==> src/rtl/gpr_arb_pkg.sv <==
// Shared types and constants for the register-bank write arbiter.
// GPR_ARB_INIT_EN selects the post-reset clear sequence.
package gpr_arb_pkg;

  typedef enum logic {
    INIT,
    ARB
  } state_t;

  localparam int ADDR_W_DEF = 5;
  localparam int DATA_W_DEF = 32;
  localparam int NUM_REGS   = 2 ** ADDR_W_DEF;

  localparam logic [ADDR_W_DEF-1:0] R0_ADDR = '0;

endpackage

==> src/rtl/gpr_write_arbiter_rr_pick.sv <==
// Combinational round-robin pick: first eligible index
// at or after the pointer, wrapping.
module rr_pick
  import gpr_arb_pkg::*;
#(
  parameter int N  = 3,
  parameter int PW = 2
) (
  input  logic [N-1:0]  elig,
  input  logic [PW-1:0] ptr,
  output logic [N-1:0]  win,
  output logic          valid
);

  always_comb begin
    win   = '0;
    valid = 1'b0;
    for (int k = 0; k < N; k++) begin
      if (!valid && elig[(int'(ptr) + k) % N]) begin
        win[(int'(ptr) + k) % N] = 1'b1;
        valid = 1'b1;
      end
    end
  end

endmodule

==> src/rtl/gpr_write_arbiter.sv <==
// Write-port sequencer/arbiter for the 32x32 GPR bank.
// GPR_ARB_INIT_EN compiles in the post-reset clear of all registers.
module gpr_write_arbiter
  import gpr_arb_pkg::*;
#(
  parameter int NREQ   = 3,
  parameter int DATA_W = DATA_W_DEF,
  parameter int ADDR_W = ADDR_W_DEF
) (
  input  logic                   clk,
  input  logic                   reset,
  input  logic [NREQ-1:0]        req,
  input  logic [NREQ*ADDR_W-1:0] req_addr,
  input  logic [NREQ*DATA_W-1:0] req_data,
  output logic [NREQ-1:0]        gnt,
  output logic                   regWrite,
  output logic [ADDR_W-1:0]      write_register,
  output logic [DATA_W-1:0]      w_data,
  output logic                   busy
);

  localparam int PW = $clog2(NREQ);

  logic [PW-1:0]     ptr;
  logic [PW-1:0]     ptr_nxt;
  logic [NREQ-1:0]   elig;
  logic [NREQ-1:0]   win;
  logic              valid;
  logic [ADDR_W-1:0] addr_sel;
  logic [DATA_W-1:0] data_sel;

  // a requester still seeing its grant is not yet eligible again
  assign elig = req & ~gnt;

  rr_pick #(
    .N  (NREQ),
    .PW (PW)
  ) u_pick (
    .elig  (elig),
    .ptr   (ptr),
    .win   (win),
    .valid (valid)
  );

  always_comb begin
    addr_sel = '0;
    data_sel = '0;
    ptr_nxt  = ptr;
    for (int i = 0; i < NREQ; i++) begin
      if (win[i]) begin
        addr_sel = req_addr[i*ADDR_W +: ADDR_W];
        data_sel = req_data[i*DATA_W +: DATA_W];
        ptr_nxt  = (i == NREQ - 1) ? '0 : PW'(i + 1);
      end
    end
  end

`ifdef GPR_ARB_INIT_EN
  state_t            state;
  state_t            state_nxt;
  logic [ADDR_W-1:0] clr_cnt;

  always_ff @(posedge clk) begin
    if (!reset) state <= INIT;
    else        state <= state_nxt;
  end

  always_comb begin
    state_nxt = state;
    if (state == INIT && clr_cnt == '1)
      state_nxt = ARB;
  end

  always_ff @(posedge clk) begin
    if (!reset)             clr_cnt <= '0;
    else if (state == INIT) clr_cnt <= clr_cnt + 1'b1;
  end

  assign busy = (state == INIT);
`else
  assign busy = 1'b0;
`endif

  always_ff @(posedge clk) begin
    if (!reset) begin
      gnt            <= '0;
      regWrite       <= 1'b0;
      write_register <= '0;
      w_data         <= '0;
      ptr            <= '0;
    end
`ifdef GPR_ARB_INIT_EN
    else if (state == INIT) begin
      gnt            <= '0;
      regWrite       <= 1'b1;
      write_register <= clr_cnt;
      w_data         <= '0;
    end
`endif
    else if (valid) begin
      gnt            <= win;
      regWrite       <= (addr_sel != ADDR_W'(R0_ADDR));
      write_register <= addr_sel;
      w_data         <= data_sel;
      ptr            <= ptr_nxt;
    end else begin
      gnt      <= '0;
      regWrite <= 1'b0;
    end
  end

endmodule

==> config.mk <==
export PLATFORM = ihp-sg13g2
export DESIGN_NAME = gpr_write_arbiter
export DESIGN_NICKNAME = d
export VERILOG_FILES = /design/src/rtl/gpr_arb_pkg.sv /design/src/rtl/gpr_write_arbiter_rr_pick.sv /design/src/rtl/gpr_write_arbiter.sv
export SDC_FILE = /design/constraint.sdc
export NUM_CORES = 1
export LEC_CHECK = 0
export ABC_AREA = 1
export BUFFER_PORTS_ARGS = -buffer_cell sg13g2_buf_2
export CAP_MARGIN = 10
export CORE_AREA = 20 20 120 123
export CTS_CLUSTER_DIAMETER = 200
export DETAILED_ROUTE_END_ITERATION = 12
export DIE_AREA = 0 0 140 143
export PLACE_DENSITY = 0.81
export SYNTH_ARGS = -nofsm -noshare
export SYNTH_HDL_FRONTEND = slang
export SYNTH_HIERARCHICAL = 1
export SYNTH_SLANG_ARGS = --single-unit
==> constraint.sdc <==
create_clock -name clk -period 1.65 [get_ports clk]
set_clock_uncertainty 0.05 [all_clocks]
set_input_delay 0 -clock clk [delete_from_list [all_inputs] [get_ports clk]]
set_output_delay 0 -clock clk [all_outputs]
set_load 0.1 [all_outputs]
After elaboration in Yosys (flattened, before gate mapping)
Cells that the tools add are included.
{"block": "word_totals", "out_inout_bits": 42, "elab_cells": 61, "mem_count": 0, "regBits": 43, "in_bits": 116, "mem_bits_ro": 0, "ramBits": 0, "latch_bits": 0}
{"block": "classes", "reduce_logical": 11, "magnitude_cmp": 6, "muxes": 30, "div_mod_pow": 3, "shift": 0, "mul": 0, "n_eq_ne": 0, "n_addsub": 2, "bitwise_logic": 4}
{"cell": "32-bit by 1-bit greater-or-equal comparator with 1-bit output, second input constant", "count": 3}
{"cell": "32-bit by 4-bit < comparator with 1-bit output, second input constant", "count": 3}
{"cell": "32-bit two-way mux", "count": 3}
{"cell": "32-bit by 3-bit modulo with 32-bit output, second input constant", "count": 2}
{"cell": "3-bit by 3-bit modulo with 32-bit output, second input constant", "count": 1}
{"cell": "5-bit two-way mux", "count": 3}
{"cell": "1-bit two-way mux", "count": 12}
{"cell": "3-bit two-way mux", "count": 3}
{"cell": "1-bit binary-select mux with 2-bit select", "count": 3}
{"cell": "1-bit demux with 2-bit select", "count": 3}
{"cell": "2-bit two-way mux", "count": 3}
{"cell": "3-bit bitwise OR", "count": 2}
{"cell": "1-bit logical AND", "count": 5}
{"cell": "5-bit nonzero test", "count": 1}
{"cell": "2-bit AND reduction", "count": 2}
{"cell": "2-bit by 1-bit adder with 3-bit output, second input constant", "count": 1}
{"cell": "2-bit by 2-bit adder with 3-bit output, second input constant", "count": 1}
{"cell": "3-bit bitwise AND", "count": 1}
{"cell": "3-bit NOT", "count": 1}
{"cell": "3-bit nonzero test", "count": 1}
{"cell": "1-bit logical NOT", "count": 2}

Logic depth before layout (Yosys ltp)
Gate-level depths: netlist of the first run.
{"block": "logic_depth", "ltp_word": 16, "mapped_depth": 17, "mapped_depth_nobuf": 17}

By module
Netlist of the first run, hierarchy kept.
{"mod": "gpr_write_arbiter", "seq_area_each_um2": 2106.5, "cells_per_inst": 259, "area_each_um2": 4129.3, "instances": 1}
{"mod": "rr_pick", "seq_area_each_um2": 0.0, "cells_per_inst": 45, "area_each_um2": 362.9, "instances": 1}

Least setup slack after synthesis of the first run
OpenSTA, ideal clock, no wires.
{"block": "synth_path", "path_type": "register to register", "start": "register gnt[0]", "end": "register regWrite", "synth_period_minus_slack_ns": 1.794, "path_stages_with_launch": 16, "required_time_ns": 1.482, "setup_slack_ns": -0.144, "path_buffers": 0, "setup_ns": 0.118, "arrival_ns": 1.627, "cell_sequence": "dfrbpq_1 > nor2b_1 > inv_1 > nor2_1 > nor2_1 > nand2_2 > nand2_2 > nor2b_1 > nor2b_1 > nand2_1 > nor3_2 > nand2_1 > nand2_1 > nor2_1 > nor2b_1 > nor2b_2"}
{"block": "synth_via", "word_cells_on_any_way": 28, "classes_between": "mux (18); bitwise (4); reduce/logical (6)"}
{"element": "start: declaration", "line": "gpr_write_arbiter.sv:15", "rtl": "output logic [NREQ-1:0] gnt,"}
{"element": "start signal: assignment", "line": "gpr_write_arbiter.sv:101", "rtl": "gnt <= win;"}
{"element": "3-bit NOT (*)", "line": "gpr_write_arbiter.sv:33", "rtl": "assign elig = req & ~gnt;"}
{"element": "3-bit bitwise AND (*)", "line": "gpr_write_arbiter.sv:33"}
{"element": "named net elig[0]", "line": "gpr_write_arbiter.sv:26", "rtl": "logic [NREQ-1:0] elig;"}
{"element": "1-bit binary-select mux with 2-bit select", "line": "gpr_write_arbiter_rr_pick.sv:19", "rtl": "if (!valid && elig[(int'(ptr) + k) % N]) begin"}
{"element": "1-bit two-way mux (implied by the code) (2 in series)", "line": "gpr_write_arbiter_rr_pick.sv:19"}
{"element": "1-bit two-way mux", "line": "gpr_write_arbiter_rr_pick.sv:19"}
{"element": "1-bit logical NOT", "line": "gpr_write_arbiter_rr_pick.sv:19"}
{"element": "1-bit logical AND", "line": "gpr_write_arbiter_rr_pick.sv:19"}
{"element": "1-bit two-way mux", "line": "gpr_write_arbiter_rr_pick.sv:19"}
{"element": "1-bit logical NOT", "line": "gpr_write_arbiter_rr_pick.sv:19"}
{"element": "1-bit logical AND", "line": "gpr_write_arbiter_rr_pick.sv:19"}
{"element": "3-bit two-way mux (*)", "line": "gpr_write_arbiter_rr_pick.sv:19"}
{"element": "named net win[1]", "line": "gpr_write_arbiter.sv:27", "rtl": "logic [NREQ-1:0] win;"}
{"element": "5-bit two-way mux (*) (2 in series)", "line": "gpr_write_arbiter.sv:50", "rtl": "if (win[i]) begin"}
{"element": "5-bit nonzero test (*)", "line": "gpr_write_arbiter.sv:102", "rtl": "regWrite <= (addr_sel != ADDR_W'(R0_ADDR));"}
{"element": "end signal: assignment", "line": "gpr_write_arbiter.sv:102"}
{"element": "end: declaration", "line": "gpr_write_arbiter.sv:16", "rtl": "output logic regWrite,"}
The timed path passes the listed nets; every way through them passes the cells marked *. The select of a mux whose other input is x is not followed.
A chain may end at the register's enable or synchronous reset.

Worst setup path after layout of the first run
{"block": "layout_path", "start": "register ptr[0]", "end": "register regWrite"}
{"block": "layout_via", "word_cells_on_any_way": 46, "classes_between": "add/sub (2); div (3); order compare (6); mux (24); bitwise (2); reduce/logical (9)"}
{"element": "start: declaration", "line": "gpr_write_arbiter.sv:24", "rtl": "logic [PW-1:0] ptr;"}
{"element": "start signal: assignment", "line": "gpr_write_arbiter.sv:105", "rtl": "ptr <= ptr_nxt;"}
{"element": "parallel branches: the longest is 10 deep, another holds 32-bit by 3-bit modulo with 32-bit output"}
{"element": "3-bit two-way mux (*)", "line": "gpr_write_arbiter_rr_pick.sv:19"}
{"element": "named net win[2]", "line": "gpr_write_arbiter.sv:27"}
{"element": "5-bit two-way mux (*)", "line": "gpr_write_arbiter.sv:50"}
{"element": "5-bit nonzero test (*)", "line": "gpr_write_arbiter.sv:102"}
Mark *: on every way through the listed nets, which the timed path passes. The select of a mux whose other input is x is not followed.

==> results of run 1 <==
[state kept, by name, summed over array words and instances (netlist names)]
name,count
ptr,2
write_register,5
gnt,3
regWrite,1
w_data,32
[worst register-to-register path, stage by stage (launching register included)]
cell and delay [ps]:
dfrbpq_2 230, inv_2 40, nand3_1 70, buf_1 80, inv_1 30, nor2_2 50
nand2_1 70, nor2_2 90, nand3_1 110, nand2_2 90, buf_2 110, nor2_2 60
buf_8 100, a21oi_1 120, nand2_2 90, nor2_2 70, nor2b_2 130, nor2b_2 40
[layout by cell type (no fill, tap or decap), types with 9 or more instances in the layout]
cell type and n:
buf_4 11, buf_1 37, dfrbpq_1 38, inv_1 18, nand2_2 11, tiehi 43, nand2_1 44, buf_2 162
dlygate4sd3_1 98, a221oi_1 25, nand3_1 12, nor2_2 9, o21ai_1 39, nor2_1 11, nor2b_1 9, a21oi_1 37
[per-layer routing]
| metal | track usage | share of wire | up-vias | wire, um |
|---|---|---|---|---|
| Metal2 | 0.350 | 0.49 | 1851 | 10400 |
| Metal3 | 0.167 | 0.36 | 391 | 7660 |
| Metal1 | - | - | 1751 | - |
| Metal4 | 0.0231 | 0.15 | 11 | 3100 |
| Metal5 | 0.000715 | 0.0026 | - | 55 |
[per-stage QoR]
| stage | total power, mW | setup slack (ps) | setup TNS (ps) | hold slack, ps |
|---|---|---|---|---|
| 2_1_floorplan | 4.80 | 24.6 | 0 | 60.0 |
| 3_3_place_gp | 5.70 | -4.69 | -4.69 | 125 |
| 3_5_place_dp | 5.77 | -86.3 | -819 | 127 |
| 4_1_cts | 6.41 | 11.6 | 0 | 1.99 |
| 5_1_grt | 7.74 | -199 | -3190 | 13.8 |
| 6_report | 7.48 | -94.3 | -564 | 7.68 |
[cell families after synthesis]
group	synth area share
and+or+nand+nor	0.183
other	0.00323
DFF	0.469
AOI/OAI and AO/OA	0.268
buffers and inverters	0.0699
xor gates and xnor gates	0.00646
[worst max-delay path by stage]
stage,from,endpoint,slack (ps),cells past startpoint
floorplan,gnt[2]$_SDFF_PN0_,regWrite$_SDFF_PN0_,20,14
global placement,ptr[1]$_SDFFE_PN0P_,w_data[4]$_SDFFE_PN0P_,-5,10
detailed placement,ptr[1]$_SDFFE_PN0P_,w_data[4]$_SDFFE_PN0P_,-90,11
CTS,gnt[2]$_SDFF_PN0_,regWrite$_SDFF_PN0_,10,16
global route,ptr[0]$_SDFFE_PN0P_,regWrite$_SDFF_PN0_,-200,15
finish,ptr[0]$_SDFFE_PN0P_,regWrite$_SDFF_PN0_,-90,17
[report_power, final]
group	internal, mW	switching [mW]
registers	1.99	0.181
logic	1.77	3.04
clock network	0.224	0.273
total	3.99	3.50
[cell type report]
class	instances	area, um^2
Sequential cell	43	2120
Timing Repair Buffer	309	3720
Clock inverter	5	27.2
Inverter	15	88.9
Fill cell	285	1220
Multi-Input combinational cell	221	2170
Clock buffer	11	145
Tie cell	44	319
[what timing repair did]
action,CTS,global route
pin swaps,2,36
hold endpoints to repair,34,0
gates resized for setup,5,58
setup endpoints to repair,26,37
hold buffers,98,0
setup buffers,0,16
==> flow_summary.toml, run 1 <==
[pwr]
peakVddDrop_uv = 15100
power_leakage_nw = 182
pwr_density_cell_nw_per_um2 = 871

[drt]
viasPerCell = 6.18
drtAntennaViolNets = 0
routed_wl_mm = 21.2
dr.pass1.iters = 5
wl_per_cell_um = 32.7
drtIter0Drc = 505
drcViolationCount = 0
vias = 4004

[floorplanning]
initial_core_util = 0.458
core-area_um2 = 9810
ioPinCount = 158
row_count = 26
die_h_um = 143
die_w_um = 140
tap_cells = 0
dieArea_um2 = 20000

[setup_path]
cp-start-kind = "flip-flop"
critical_path.top_delay_family = "simple AND/OR/NAND/NOR gates"
r2r-end = "regWrite$_SDFF_PN0_"
crit_fanout = 7
path_class = "flip-flop to flip-flop"
crit_required_ps = 1720
max_stage_delay_ps = 230
reg2reg_depth = 17
timing.rr.start = "ptr[0]$_SDFFE_PN0P_"
cp.buffers_inverters = 5
arrival_ps = 1810
crit_chain = "inv_2 -> nand3_1 -> buf_1 -> inv_1 -> nor2_2 -> nand2_1 -> nor2_2 -> nand3_1 -> nand2_2 -> buf_2 -> nor2_2 -> buf_8 -> a21oi_1 -> nand2_2 -> nor2_2 -> nor2b_2 -> nor2b_2"
cp-end-kind = "flip-flop"
cp_slowest_cell = "dfrbpq_2"
r2r_slack_ps = -90
path_common_cell = "nor2_2"

[sta]
setup_ws_ps = -94.3
fmax_ghz = 0.573
max_slew_margin = 0.906
post-route-period-util = 1.06
drv_slew = 0
min_period_ps = 1740
finalHoldViolations = 0
worstMarginPinSlew_ps = 236
finalSetupViolCount = 15
rsz0062_at_grt = "yes"
drv_fanout = 0

[min_path]
holdCritPathClass = "input port to flip-flop"
hold_end = "w_data[30]$_SDFFE_PN0P_"
min_from = "req_data[94]"
holdPathStages = 3

[logic_synthesis]
yosysWarningCount = 4
synthCells = 304
synth.top_cell.area_share = 0.469
synthTopCellsByCount = "nand2_1 (53), a21oi_1 (44), dfrbpq_1 (43), o21ai_1 (39), a221oi_1 (25)"
netlist-cell-type-count = 23
ys_ff_latch = 43
yosys.area.top_type = "dfrbpq_1"
synth_most_common_cell = "nand2_1"
synth_ff_type = "dfrbpq_1"
ys_seq_area_frac = 0.469
syn_area_um2 = 4490
syn_avg_cell_area_um2 = 14.8
netlist_top_cells_area = "dfrbpq_1 (47%), a21oi_1 (8.9%), nand2_1 (8.6%), a221oi_1 (8.1%), o21ai_1 (7.9%)"

[run]
cap_violations = 0

[grt]
grt_pass1_vias = 3691
grt_pass1_wl_mm = 27.6
antenna_found_initial = 0
grtUsageTotal = 0.128
grt_max_degree = 9
gr-total-overflow = 0

[placement]
post-place-cells = 519
placed_area_um2 = 6360
port_buffers = 156
place_congestion = 0.640
dp_hpwl_mm = 11.4

[final_layout]
final_net_count = 759
area.growth.synth_to_final_pct = 91.2
finalInstanceArea_um2 = 8590
antenna_cells = 0
drive_gt1_frac = 0.349
utilization = 0.876
instances_no_fill = 648

[clocking]
cts_buffer_depth = 2
path_clk_slew_ps = 60
insertion_delay_ps = 240
root_buffer = "buf_4"
numCtsBuffers = 9
htree_levels = 3
cts_tree = "built"
cts_sinks = 43

[run_status]
violations = "negative setup slack"
status = "finished with violations"
No activity file was read; power rests on OpenSTA's default activity.
==> run 2, diff against run 1 <==
--- a/config.mk
+++ b/config.mk
@@ -5,13 +5,12 @@
 export SDC_FILE = /design/constraint.sdc
 export NUM_CORES = 1
 export LEC_CHECK = 0
-export ABC_AREA = 1
-export BUFFER_PORTS_ARGS = -buffer_cell sg13g2_buf_2
+export BUFFER_PORTS_ARGS = -buffer_cell sg13g2_buf_4
 export CAP_MARGIN = 10
-export CORE_AREA = 20 20 120 123
+export CORE_AREA = 20 20 126 129
 export CTS_CLUSTER_DIAMETER = 200
 export DETAILED_ROUTE_END_ITERATION = 12
-export DIE_AREA = 0 0 140 143
+export DIE_AREA = 0 0 146 149
 export PLACE_DENSITY = 0.81
 export SYNTH_ARGS = -nofsm -noshare
 export SYNTH_HDL_FRONTEND = slang
==> flow_summary.toml, run 2 <==
[clocking]
root_buffer = "buf_4"
numCtsBuffers = 9
path_clk_slew_ps = 50
cts_sinks = 43
cts_tree = "built"
insertion_delay_ps = 230
cts_buffer_depth = 2
cts_setup_buffers = 0
htree_levels = 3

[drt]
wl_per_cell_um = 25.3
viasPerCell = 5.27
drcViolationCount = 0
routed_wl_mm = 15.3
wl_metal3_mm = 6.81
dr.pass1.iters = 4
drtAntennaViolNets = 0
drtIter0Drc = 179
metal4_length_um = 411
vias = 3186
drt-metal2-wl_mm = 8.07

[final_layout]
finalInstanceArea_um2 = 8440
multi_input_area_um2 = 2600
fill_cells = 497
drive_gt1_frac = 0.285
largest_reg_flops = 32
antenna_cells = 0
layout_common_cells = "buf_4 (166), nand2b_1 (67), buf_1 (48)"
final_net_count = 717
final_common_cell = "buf_4"
regMostFlops = "w_data"
reg.largest.list = "w_data (32), write_register (5), gnt (3)"
final-seq-area_um2 = 2110
instances_no_fill = 604
area.growth.synth_to_final_pct = 57.2

[grt]
grtUsageTotal = 0.0954
grt_pass1_vias = 3346
antenna_found_initial = 0
gr-total-overflow = 0
grt_max_degree = 9
grt_pass1_wl_mm = 23.0

[sta]
fmax_ghz = 0.662
rsz0062_at_grt = "no"
holdWs_ps = 10.9
drv_slew = 0
max_slew_margin = 0.910
finalHoldViolations = 0
finalSetupViolCount = 0
setup_tns_ps = 0
post-route-period-util = 0.916
worstMarginPinSlew_ps = 226
drv_fanout = 0
min_period_ps = 1510

[logic_synthesis]
synth.top_cell.area_share = 0.392
yosys.area.top_type = "dfrbpq_1"
synth_most_common_cell = "nand2b_1"
synth_ff_type = "dfrbpq_1"
syn_area_um2 = 5370
ys_ff_latch = 43
synthCells = 344
yosysWarningCount = 4
netlist_top_cells_area = "dfrbpq_1 (39%), nand2b_1 (11%), a221oi_1 (8.9%), nand3b_1 (8.8%), a21oi_1 (7.6%)"
syn_avg_cell_area_um2 = 15.6
synthTopCellsByCount = "nand2b_1 (67), a21oi_1 (45), dfrbpq_1 (43), nor2b_1 (41), nand3b_1 (37)"
ys_seq_area_frac = 0.392
netlist-cell-type-count = 22

[setup_path]
crit_required_ps = 1710
path_common_cell = "nor2b_1"
cp-end-kind = "flip-flop"
crit_chain = "nor2b_1 -> nor2b_1 -> o21ai_1 -> nor2b_1 -> buf_1 -> buf_1 -> nand3b_1 -> a22oi_1 -> nor3_1 -> a21oi_1"
crit_fanout = 6
path_class = "flip-flop to flip-flop"
cp_slowest_cell = "dfrbpq_1"
cp-start-kind = "flip-flop"
max_stage_delay_ps = 190
arrival_ps = 1570

[floorplanning]
dieArea_um2 = 21800
ioPinCount = 158
tap_cells = 0
row_count = 28
initial_core_util = 0.480
die_w_um = 146
die_h_um = 149
core-area_um2 = 11200

[min_path]
holdCritPathClass = "input port to flip-flop"

[placement]
post-place-cells = 559
dp_hpwl_mm = 12.3
place_congestion = 0.600
port_buffers = 156
placed_area_um2 = 7770

[pwr]
power_leakage_nw = 248
power_mw = 3.32
pwr_density_cell_nw_per_um2 = 393
peakVddDrop_uv = 2840

[run_status]
status = "complete, no violations"

[run]
cap_violations = 0
[run 2: cell count changes in the layout (fill, tap and decap cells not counted), moves of 9 or more]
cell           change
buf_2            -159
buf_4            +155
dlygate4sd3_1     -67
nand2b_1          +67
nand2_1           -40
nand3b_1          +37
o21ai_1           -34
nor2b_1           +32
buf_1             +11
nand2_2           -11
nand3_1            -9
nor2_2             -9
[run 2: worst paths after layout]
path                                  startpoint  cells past startpoint  slack (ps)                             end
hold / removal                      req_data[90]                      4          10         w_data[26]$_SDFFE_PN0P_
hold reg to reg   write_register[1]$_SDFFE_PN0P_                      2         260  write_register[1]$_SDFFE_PN0P_
setup / recovery               gnt[2]$_SDFF_PN0_                     10         140             regWrite$_SDFF_PN0_
setup reg to reg               gnt[2]$_SDFF_PN0_                     10         140             regWrite$_SDFF_PN0_
[run 2: layout make-up]
| type | count | share of cell area |
|---|---|---|
| Clock buffer | 9 | 0.0155 |
| Clock inverter | 5 | 0.00322 |
| Tie cell | 44 | 0.0378 |
| Sequential cell | 43 | 0.250 |
| Multi-Input combinational cell | 253 | 0.308 |
| Inverter | 9 | 0.00580 |
| Timing Repair Buffer | 241 | 0.380 |
[run 2: timing repair]
item	4_1_cts	5_1_grt
gates resized for setup	0	2
setup endpoints to repair	0	1
hold endpoints to repair	34	1
hold buffers	30	1
[run 2: logic make-up (layout without fill, tap and decap cells)]
| family | after synthesis | after routing | share of synthesized area |
|---|---|---|---|
| other | 2 | 44 | 0.00270 |
| buffers and inverters | 46 | 264 | 0.120 |
| and+or+nand+nor | 165 | 165 | 0.301 |
| AOI/OAI and AO/OA | 88 | 88 | 0.184 |
| DFF | 43 | 43 | 0.392 |
[run 2: layer usage]
metal,up-vias,global-route usage,share of wire
Metal1,1707,-,-
Metal2,1406,0.243,0.53
Metal3,73,0.151,0.45
Metal4,0,0.000871,0.027
Metal5,-,0,0
[run 2: critical path: cells and delay by family (launching register included)]
| kind | cells | cell delay [ps] |
|---|---|---|
| compound gates | 3 | 290 |
| simple gates | 5 | 560 |
| buf+inv | 2 | 320 |
| flops | 1 | 190 |
[run 2: report_power, final]
group / switching (mW) / internal (mW)
Sequential: 0.0458 / 1.56
Combinational: 0.734 / 0.529
Clock: 0.235 / 0.209
[run 2: per-stage QoR]
stage | utilization | setup WS [ps]
3_5_place_dp | 0.696 | 162
3_3_place_gp | 0.696 | 240
6_report | 0.755 | 139
2_1_floorplan | - | 55.0
4_1_cts | 0.754 | 141
5_1_grt | 0.755 | 10.5
==> run 3, diff against run 2 <==
--- a/config.mk
+++ b/config.mk
@@ -5,12 +5,14 @@
 export SDC_FILE = /design/constraint.sdc
 export NUM_CORES = 1
 export LEC_CHECK = 0
+export ABC_AREA = 1
+export ABC_CLOCK_PERIOD_IN_PS = 1650
 export BUFFER_PORTS_ARGS = -buffer_cell sg13g2_buf_4
 export CAP_MARGIN = 10
-export CORE_AREA = 20 20 126 129
+export CORE_AREA = 20 20 120 123
 export CTS_CLUSTER_DIAMETER = 200
 export DETAILED_ROUTE_END_ITERATION = 12
-export DIE_AREA = 0 0 146 149
+export DIE_AREA = 0 0 140 143
 export PLACE_DENSITY = 0.81
 export SYNTH_ARGS = -nofsm -noshare
 export SYNTH_HDL_FRONTEND = slang
==> flow_summary.toml, run 3 (synthesis results as in run 1) <==
[run_status]
status = "finished with violations"
violations = "negative setup slack"

[sta]
max_slew_margin = 0.895
drv_fanout = 0
finalSetupViolCount = 40
setup_ws_ps = -384
rsz0062_at_grt = "yes"
min_period_ps = 2030
drv_slew = 0
post-route-period-util = 1.23
fmax_ghz = 0.492
worstMarginPinSlew_ps = 264
holdWs_ps = 20.3
finalHoldViolations = 0

[grt]
busiest_layer = "Metal2"
metal3_usage = 0.188
grt_pass1_vias = 3920
grt_max_degree = 9
grt_pass1_wl_mm = 30.6
antenna_found_initial = 0
gr-total-overflow = 0
globalRoutemetal4Util = 0.0365
grtUsageTotal = 0.143
grt_util_metal2 = 0.381

[setup_path]
crit_start = "ptr[0]$_SDFFE_PN0P_"
arrival_ps = 2100
max_stage_delay_ps = 230
crit_chain = "inv_1 -> nand2_1 -> nor2_1 -> nor2_1 -> nand2_2 -> nand2_2 -> nor2b_1 -> nor2b_1 -> nand2_2 -> buf_8 -> nor3_2 -> buf_8 -> nand2_2 -> nand2_2 -> nor2_1 -> nor2b_2 -> nor2b_2"
crit_required_ps = 1720
path_common_cell = "nand2_2"
timing.rr.start = "ptr[0]$_SDFFE_PN0P_"
cp-start-kind = "flip-flop"
cp_slowest_cell = "dfrbpq_2"
cp-end-kind = "flip-flop"
path_class = "flip-flop to flip-flop"
r2r_slack_ps = -380
crit_fanout = 8

[drt]
dr.pass1.iters = 5
drcViolationCount = 0
drtIter0Drc = 695
viasPerCell = 6.78
vias = 4450
drtAntennaViolNets = 0
routed_wl_mm = 26.4
wl_per_cell_um = 40.2

[pwr]
pwr_density_cell_nw_per_um2 = 871
peakVddDrop_uv = 10700
power_mw = 8.36
power_leakage_nw = 171

[floorplanning]
core-area_um2 = 9810
ioPinCount = 158
dieArea_um2 = 20000
die_h_um = 143
tap_cells = 0
row_count = 26
initial_core_util = 0.458
die_w_um = 140

[clocking]
htree_levels = 3
cts_buffer_depth = 2
numCtsBuffers = 9
insertion_delay_ps = 240
cts_tree = "built"
root_buffer = "buf_4"
path_clk_slew_ps = 50
cts_sinks = 43

[placement]
post-place-ws_ps = -90.5
dp_hpwl_mm = 12.0
place_congestion = 0.639
port_buffers = 156
post-place-cells = 520

[final_layout]
drive_gt1_frac = 0.384
layout_common_cells = "buf_4 (167), dlygate4sd3_1 (96), buf_1 (44)"
final_common_cell = "buf_4"
antenna_cells = 0
final_net_count = 767
area.growth.synth_to_final_pct = 114
reg.largest.list = "w_data (32), write_register (5), gnt (3)"
regMostFlops = "w_data"
instances_no_fill = 656
largest_reg_flops = 32

[min_path]
holdCritPathClass = "input port to flip-flop"
min_from = "req_data[53]"

[run]
cap_violations = 0
-- run 3: changes by cell type in the layout (fill, tap and decap cells not counted), sizes merged, moves of 13 or more --
cell,before,now
o21ai,5,39
buf,219,232
nand3b,37,0
nor2b,42,15
dlygate4sd3,31,96
nand2b,67,0
nor2,7,20
nand2,4,55
-- run 3: worst paths after layout --
kind | end | depth (start not counted)
setup / recovery | regWrite$_SDFF_PN0_ | 17
hold / removal | w_data[21]$_SDFFE_PN0P_ | 3
setup reg to reg | regWrite$_SDFF_PN0_ | 17
hold reg to reg | w_data[30]$_SDFFE_PN0P_ | 2
-- run 3: worst max-delay path, delay by kind of cell, from the launching register on --
| kind | cells | cell delay [ps] |
|---|---|---|
| and+or+nand+nor | 14 | 1260 |
| buffers and inverters | 3 | 340 |
| DFF | 1 | 230 |
-- run 3: power breakdown --
group / switching, mW / internal [mW]
Sequential: 0.233 / 1.99
Clock: 0.330 / 0.225
Combinational: 3.45 / 2.14
Total: 4.01 / 4.35
-- run 3: cell type report --
| type | instances | area [um^2] |
|---|---|---|
| Clock buffer | 11 | 145 |
| Clock inverter | 5 | 27.2 |
| Fill cell | 79 | 210 |
| Inverter | 15 | 88.9 |
| Multi-Input combinational cell | 221 | 2270 |
| Sequential cell | 43 | 2120 |
| Tie cell | 44 | 319 |
| Timing Repair Buffer | 317 | 4630 |
-- run 3: layer usage --
layer	wire length [um]	share of wire
Metal2	11700	0.44
Metal3	9570	0.36
Metal4	5040	0.19
Metal5	52	0.0020
-- run 3: per-stage QoR --
stage,setup TNS [ps],area (um^2),utilization
after floorplan,0,4800,-
after global placement,0,7180,0.732
after detailed placement,-628,7180,0.732
after CTS,-24.6,8960,0.914
after global routing,-10200,9600,0.979
final,-9580,9600,0.979
-- run 3: repair_timing --
item,CTS,global route
setup buffers,5,19
pin swaps,2,32
cloned,0,0
endpoints found under the hold margin,34,0
hold buffers,96,0
setup endpoints to repair,25,39
resized for setup,4,88
